$ cat config.mk
export PLATFORM = asap7
export DESIGN_NAME = serial_demux_tx_n
export DESIGN_NICKNAME = d
export VERILOG_FILES = /design/src/rtl/serial_demux_tx_n_pkg.sv /design/src/rtl/serial_demux_tx_n_if.sv /design/src/rtl/serial_demux_tx_n_sync.sv /design/src/rtl/serial_demux_tx_n.sv
export SDC_FILE = /design/constraint.sdc
export NUM_CORES = 1
export LEC_CHECK = 0
export ABC_AREA = 1
export BUFFER_PORTS_ARGS = -buffer_cell BUFx2_ASAP7_75t_R
export CAP_MARGIN = 15
export CORE_ASPECT_RATIO = 0.7
export CORE_MARGIN = 1
export CORE_UTILIZATION = 44
export CORNER = BC
export CTS_CLUSTER_SIZE = 14
export DETAILED_ROUTE_END_ITERATION = 8
export PLACE_DENSITY = 0.64
export SYNTH_ARGS = -nofsm -noshare
export SYNTH_HDL_FRONTEND = slang
export SYNTH_SLANG_ARGS = --single-unit
$ cat constraint.sdc
# times in ps, capacitances in fF
create_clock -name clk -period 356 [get_ports clk]
set_input_delay 35.6 -clock clk [delete_from_list [all_inputs] [get_ports clk]]
set_output_delay 35.6 -clock clk [all_outputs]
set_load 5 [all_outputs]
$ cat src/rtl/serial_demux_tx_n_pkg.sv
// Shared constants for the serial demux transmitter: FSM encodings and
// synchronizer depth.
package serial_tx_pkg;

  localparam int SYNC_STAGES = 2;

  localparam logic [2:0] S_IDLE    = 3'd0;
  localparam logic [2:0] S_GET_CH  = 3'd1;
  localparam logic [2:0] S_GET_LEN = 3'd2;
  localparam logic [2:0] S_DATA    = 3'd3;
  localparam logic [2:0] S_PARITY  = 3'd4;
  localparam logic [2:0] S_DONE    = 3'd5;

endpackage

$ cat src/rtl/serial_demux_tx_n_if.sv
// Sample stream from the push-button synchronizer to the frame FSM, plus the
// FSM state so checkers can observe it at one point.
interface serial_demux_tx_n_if;
  // smp is a single-cycle strobe; sbit is only meaningful while smp is high.
  // There is no back-pressure: the FSM must consume every strobe.
  logic       smp;
  logic       sbit;
  logic [2:0] state;

  modport master (output smp, output sbit, input  state);
  modport slave  (input  smp, input  sbit, output state);
endinterface

$ cat src/rtl/serial_demux_tx_n_sync.sv
// Synchronizes the push-button strobe and serial line, and turns each rising
// edge of the synced strobe into one registered sample pulse.
module pb_sample_sync
  import serial_tx_pkg::*;
(
  input  logic                  clk,
  input  logic                  rst,
  input  logic                  clk_pb_i,
  input  logic                  ser_i,
  serial_demux_tx_n_if.master   smp_o
);

  logic [SYNC_STAGES-1:0] pb_q;
  logic [SYNC_STAGES-1:0] ser_q;
  logic                   pb_prev_q;
  logic                   smp_q;
  logic                   bit_q;

  always_ff @(posedge clk) begin
    if (rst) begin
      pb_q      <= '0;
      ser_q     <= '0;
      pb_prev_q <= 1'b0;
      smp_q     <= 1'b0;
      bit_q     <= 1'b0;
    end else begin
      pb_q      <= {pb_q[SYNC_STAGES-2:0], clk_pb_i};
      ser_q     <= {ser_q[SYNC_STAGES-2:0], ser_i};
      pb_prev_q <= pb_q[SYNC_STAGES-1];
      // A held strobe produces one pulse: only the 0->1 transition counts.
      smp_q     <= pb_q[SYNC_STAGES-1] & ~pb_prev_q;
      bit_q     <= ser_q[SYNC_STAGES-1];
    end
  end

  assign smp_o.smp  = smp_q;
  assign smp_o.sbit = bit_q;

endmodule

$ cat src/rtl/serial_demux_tx_n.sv
// Serial frame receiver: start bit, channel address, length, payload, optional
// even parity. Payload bits are routed onto the addressed bit of p.
module serial_demux_tx_n
  import serial_tx_pkg::*;
#(
  parameter  int NUM_CH    = 4,
  parameter  int LEN_W     = 4,
  parameter  bit PARITY_EN = 1'b1,
  localparam int CH_W      = $clog2(NUM_CH)
) (
  input  logic              clk,
  input  logic              rst,
  input  logic              clkPB,
  input  logic              Ser_In,
  output logic [NUM_CH-1:0] p,
  output logic              SerOutValid,
  output logic              done,
  output logic              parity_err,
  output logic              busy,
  output logic [CH_W-1:0]   ch_cur,
  output logic [LEN_W-1:0]  rem_cnt
);

  localparam logic [2:0] S_TAIL = PARITY_EN ? S_PARITY : S_DONE;

  serial_demux_tx_n_if sif ();

  pb_sample_sync u_sync (
    .clk      (clk),
    .rst      (rst),
    .clk_pb_i (clkPB),
    .ser_i    (Ser_In),
    .smp_o    (sif)
  );

  logic [2:0]        state_q, state_d;
  logic [CH_W-1:0]   ch_q, ch_d;
  logic [LEN_W-1:0]  rem_q, rem_d;
  logic [7:0]        fcnt_q, fcnt_d;
  logic              acc_q, acc_d;
  logic              perr_q, perr_d;
  logic [NUM_CH-1:0] p_q, p_d;
  logic              vld_q, vld_d;
  logic              done_q, done_d;
  logic [CH_W-1:0]   ch_shift;
  logic [LEN_W-1:0]  len_shift;

  assign ch_shift  = CH_W'({ch_q, sif.sbit});
  assign len_shift = LEN_W'({rem_q, sif.sbit});

  always_comb begin
    state_d = state_q;
    ch_d    = ch_q;
    rem_d   = rem_q;
    fcnt_d  = fcnt_q;
    acc_d   = acc_q;
    perr_d  = perr_q;
    p_d     = p_q;
    vld_d   = 1'b0;
    done_d  = 1'b0;
    case (state_q)
      S_IDLE: begin
        if (sif.smp && !sif.sbit) begin
          state_d = S_GET_CH;
          perr_d  = 1'b0;
          acc_d   = 1'b0;
          fcnt_d  = '0;
        end
      end
      S_GET_CH: begin
        if (sif.smp) begin
          ch_d = ch_shift;
          if (fcnt_q == 8'(CH_W - 1)) begin
            fcnt_d  = '0;
            state_d = S_GET_LEN;
          end else begin
            fcnt_d = fcnt_q + 8'd1;
          end
        end
      end
      S_GET_LEN: begin
        if (sif.smp) begin
          rem_d = len_shift;
          if (fcnt_q == 8'(LEN_W - 1)) begin
            fcnt_d  = '0;
            state_d = (len_shift != '0) ? S_DATA : S_TAIL;
          end else begin
            fcnt_d = fcnt_q + 8'd1;
          end
        end
      end
      S_DATA: begin
        if (sif.smp) begin
          p_d          = '0;
          p_d[ch_q]    = sif.sbit;
          vld_d        = 1'b1;
          acc_d        = acc_q ^ sif.sbit;
          if (rem_q != '0) rem_d = rem_q - LEN_W'(1);
          if (rem_q <= LEN_W'(1)) state_d = S_TAIL;
        end
      end
      S_PARITY: begin
        if (sif.smp) begin
          perr_d  = acc_q ^ sif.sbit;
          state_d = S_DONE;
        end
      end
      S_DONE: begin
        // done is registered so it lands after any final SerOutValid pulse.
        done_d  = 1'b1;
        p_d     = '0;
        state_d = S_IDLE;
      end
      default: state_d = S_IDLE;
    endcase
  end

  always_ff @(posedge clk) begin
    if (rst) begin
      state_q <= S_IDLE;
      ch_q    <= '0;
      rem_q   <= '0;
      fcnt_q  <= '0;
      acc_q   <= 1'b0;
      perr_q  <= 1'b0;
      p_q     <= '0;
      vld_q   <= 1'b0;
      done_q  <= 1'b0;
    end else begin
      state_q <= state_d;
      ch_q    <= ch_d;
      rem_q   <= rem_d;
      fcnt_q  <= fcnt_d;
      acc_q   <= acc_d;
      perr_q  <= perr_d;
      p_q     <= p_d;
      vld_q   <= vld_d;
      done_q  <= done_d;
    end
  end

  assign sif.state   = state_q;
  assign p           = p_q;
  assign SerOutValid = vld_q;
  assign done        = done_q;
  assign parity_err  = perr_q;
  assign busy        = (state_q != S_IDLE);
  assign ch_cur      = ch_q;
  assign rem_cnt     = rem_q;

endmodule

# Yosys cells after proc, flatten, opt, wreduce, memory -nomap -nowiden
# Cells that the tools add are included.
word_totals:
  output_inout_bits: 14
  word_cells: 90
  regBits: 32
op_classes:
  add_sub_neg: 2
  n_reduce_logical: 20
  muxes: 30
  n_eq_ne: 16
  bitwise: 5
  order_cmp: 3
op_table:
  columns: ["cell", "n"]
  rows:
  - ["$mux 8", 5]
  - ["$mux 3", 9]
  - ["$pmux 8 s3", 1]
  - ["$mux 4", 4]
  - ["$pmux 4 s2", 2]
  - ["$pmux 3 s5", 1]
  - ["$ne 2x2->1 const B", 5]
  - ["$add 8x1->8 const B", 1]
  - ["$eq 8x1->1 const B", 1]
  - ["$eq 8x2->1 const B", 1]
  - ["$ne 2x1->1 const B", 4]
  - ["$reduce_and 4->1", 2]
  - ["$reduce_and 8->1", 1]
  - ["$reduce_bool 2->1", 4]
  - ["$reduce_bool 4->1", 2]
  - ["$eq 3x2->1 const B", 2]
  - ["$eq 3x3->1 const B", 2]
  - ["$reduce_and 3->1", 2]
  - ["$reduce_bool 3->1", 2]
  - ["$mux 1", 5]
  - ["$and 4x4->4", 1]
  - ["$le 4x1->1 const B", 1]
  - ["$pmux 1 s2", 2]
  - ["$reduce_and 2->1", 2]
  - ["other kinds (12)", 14]

# Longest topological paths before layout
logic_depth:
  word_depth: 7
  depth_mapped: 9
  ltp_nobuf: 9

# Hierarchy
# From an unflattened synthesis, not the netlist that was laid out.
hier_totals:
  cells_unflattened: 232
  area_unflattened_um2: 28.533
by_module_without_submodules:
  columns: ["module", "seq_area_each_um2", "instances", "area_per_inst_um2", "cells_each"]
  rows:
  - ["serial_demux_tx_n", 7.290, 1, 25.311, 212]
  - ["pb_sample_sync", 2.041, 1, 3.222, 20]

# Least setup slack after synthesis
# No wires, ideal clock.
synth_timing:
  path_type: "register to register"
  from: "reg state_q[1] (netlist: sif.state[1])"
  to: "reg fcnt_q[6]"
  setup_time_ps: 15.0
  t_required_ps: 341.0
  slack_ps: 166.4
  arrival_ps: 174.6
  synth_period_minus_slack_ps: 189.6
  stages_incl_launch_ff: 8
  cell_sequence: "DFFHQNx1 INVx2 AND3x1 OAI21x1 NAND2x1 OAI21x1 NOR2x1 AND2x2"
synth_via:
  elab_chain_cells: 3
  elab_cells_between_ends: 9
synth_rtl:
  columns: ["item", "line", "source"]
  rows:
  - ["from (decl)", "serial_demux_tx_n.sv:36", "logic [2:0] state_q, state_d;"]
  - ["from (signal assigned)", "serial_demux_tx_n.sv:130", "state_q <= state_d;"]
  - ["$eq 3x1->1, or another cell as far along", "serial_demux_tx_n.sv:61", "case (state_q)"]
  - ["$ne 2x1->1 (no source line), or another cell as far along", null, null]
  - ["$reduce_and 4->1 (no source line)", null, null]
  - ["to (signal assigned)", "serial_demux_tx_n.sv:133", "fcnt_q <= fcnt_d;"]
  - ["to (decl)", "serial_demux_tx_n.sv:39", "logic [7:0] fcnt_q, fcnt_d;"]
# Parallel ways exist; a longest one is shown, timed or not.
# A chain may end at the register's enable or synchronous reset.

# Worst setup path in the final report
layout_timing:
  from: "reg state_q[0] (netlist: sif.state[0])"
  to: "out busy"
layout_via:
  elab_chain_cells: 1
layout_rtl:
  columns: ["item", "line", "source"]
  rows:
  - ["$reduce_bool 3->1", "serial_demux_tx_n.sv:147", "assign busy = (state_q != S_IDLE);"]
  - ["to (decl)", "serial_demux_tx_n.sv:19", "output logic busy,"]
# No other way between the ends.

==> metrics.txt <==
outcome complete, no violations; pin count of the biggest net entering global routing 20; Max Buffers Root-to-Sink 2; FF-to-FF setup slack 149 ps; placed instance count 271; cts hold-fix bufs 0; worst min-delay path startpoint Ser_In; Die W 11.2 microns; # nets final 236; crit path from sif.state[0]; HP Class input port to flop; vias per cell 5.87; FF+latch count, synth 32; total power 226 uW; RSZ-0062 raised after global routing no; Cells after Synth 213; VDD IR max 0.00275 V; die height 8.46 microns; grt ovf 0; Post-CTS Setup Inserts 0; post-DP HPWL 322 microns; P per Cell Area 7830 mW/mm^2; share of cells above drive strength 1 22.4%; Final ANT Viol Nets 0; Routed WL 392 microns; num rows 23; final count of pins violating max slew 0; GRT Overall Usage 5.53%; Worst setup EP type output pin; clk_skew 2.54 ps; CP max stage delay 62 ps; final hold vios 0; number of global-route vias before repair 1478; fraction of the yosys area taken by sequential cells 35.5%; ys async rst share 0%; clock buffer count from CTS 5; first-pass GRT wire length 648 microns; Reg clk slew, reported paths 21 ps; # resized after CTS 0; worst path cell trace NAND2x2 > NOR2x1 > INVx1 > BUFx2; number of diodes 0; top post-synthesis cells by area DFFHQNx1 (36%), NAND2x1 (11%), AOI21x1 (8.0%); ys flop type DFFHQNx1; largest area contributor in the netlist DFFHQNx1; Vias 1631; DR WL/cell 1.41 microns; FMAX 4840 MHz; crit start category flop; Starting Density 46.1%; syn nets 217; total core area 57.0 sq um; Crit-path slowest cell DFFHQNx1; Slew HR 74.8%; Final period util 58.1%; die area 95.1 sq um; 1st-iter DRT viols 17; Layout Cells excl Fill 278; MaxCap Viol Count 0; maximum fanout along the worst path 7; reg2reg start u_sync.smp_o.sbit; tightest hold margin 8.61 ps; critical path type flop to output pin; H-tree depth 2; Syn Std Cell Area 26.3 sq um; routed wl M3 154 microns; M2 WL 195 microns; setup TNS 0 ps; syn avg cell area 0.123 sq um; clock insertion delay at the later pin of the skew report 36 ps; M4 wire len 32 microns; Synth Warn # 1; Root Buffer BUFx2; final core area utilization 50.6%; Synth cell types 26; RePlAce Congestion 0.520; area grow syn2layout 9.88%; worst endpoint required time 320 ps; CTS tree done; remaining routing DRC violations 0; Tmin final 207 ps; top-area cell type share of the netlist area 35.5%; Num Clock Sinks 32; worst path arrival time 171 ps; most frequent cells in the layout NAND2x1 (33), DFFHQNx1 (32), INVx1 (31), NOR2x1 (23), BUFx2 (22); I/O pins 18; most common cell after layout, fill and taps aside NAND2x1; Final Setup Violations 0; DR pass1 iterations 2; Leak 0.0178 uW; Worst Tran Pin Value 80.8 ps; Buffers on Ports 17
final timing paths:
check                    end  depth (start not counted)
min          u_sync.ser_q[0]                          2
max                     busy                          4
max reg2reg        fcnt_q[7]                          9
min reg2reg   u_sync.pb_q[1]                          1
state kept, by name, summed over array words and instances, names as in the netlist:
register           cells
u_sync.pb_prev_q       1
parity_err             1
u_sync.smp_o.sbit      1
sif.state              3
acc_q                  1
done                   1
ch_cur                 2
u_sync.ser_q           2
p                      4
SerOutValid            1
rem_cnt                4
u_sync.pb_q            2
u_sync.smp_o.smp       1
fcnt_q                 8
cells by family (layout without fill, tap and decap cells):
group           Yosys count  count (layout)  synth area share (%)
buf+inv                  42              61                  9.11
xor+xnor                  2               2                  1.22
flops                    32              32                  35.5
compound gates           48              48                  20.7
simple gates             89              89                  33.4
per-stage QoR:
step	area [sq um]	setup slack (ps)
after CTS	28.9	147
after global placement	28.3	152
after floorplan	26.3	166
final	28.9	149
after global routing	28.9	138
after detailed placement	28.3	151
cell usage after synthesis (all sizes together), types with 4 or more instances:
cell type   n
INV        37
DFFHQN     32
OA21        5
AOI21      18
OR4         4
AND3        8
AO21       10
AND2        6
NAND3       6
BUF         5
NOR2       27
NAND2      35
OAI21       8
layer usage:
metal | vias up | global-route usage [%] | share of wire, %
M1 | 713 | - | -
M2 | 856 | 14.6 | 50
M3 | 49 | 8.55 | 39
M4 | 13 | 2.50 | 8.2
M5 | 0 | 1.57 | 2.6
M6 | 0 | 0 | 0
M7 | - | 0 | 0
power by group:
group | switching, uW | total [uW] | internal (uW)
clock | 43.2 | 75.6 | 32.4
combinational | 9.10 | 13.2 | 4.07
sequential | 1.44 | 137 | 136
area by class of cell:
type,instances,area (sq um)
Fill cell,297,28.2
Tap cell,46,1.34
Inverter,37,1.81
Timing Repair Buffer,17,1.24
Clock buffer,7,0.598
Multi-Input combinational cell,139,14.5
Sequential cell,32,9.33
critical path: cells and delay by family, from the launching register on:
kind	cells	cell delay, ps
AND/OR/NAND/NOR	2	39
flip-flops	1	62
buffers and inverters	2	32
(Power assumes the default switching activity.)
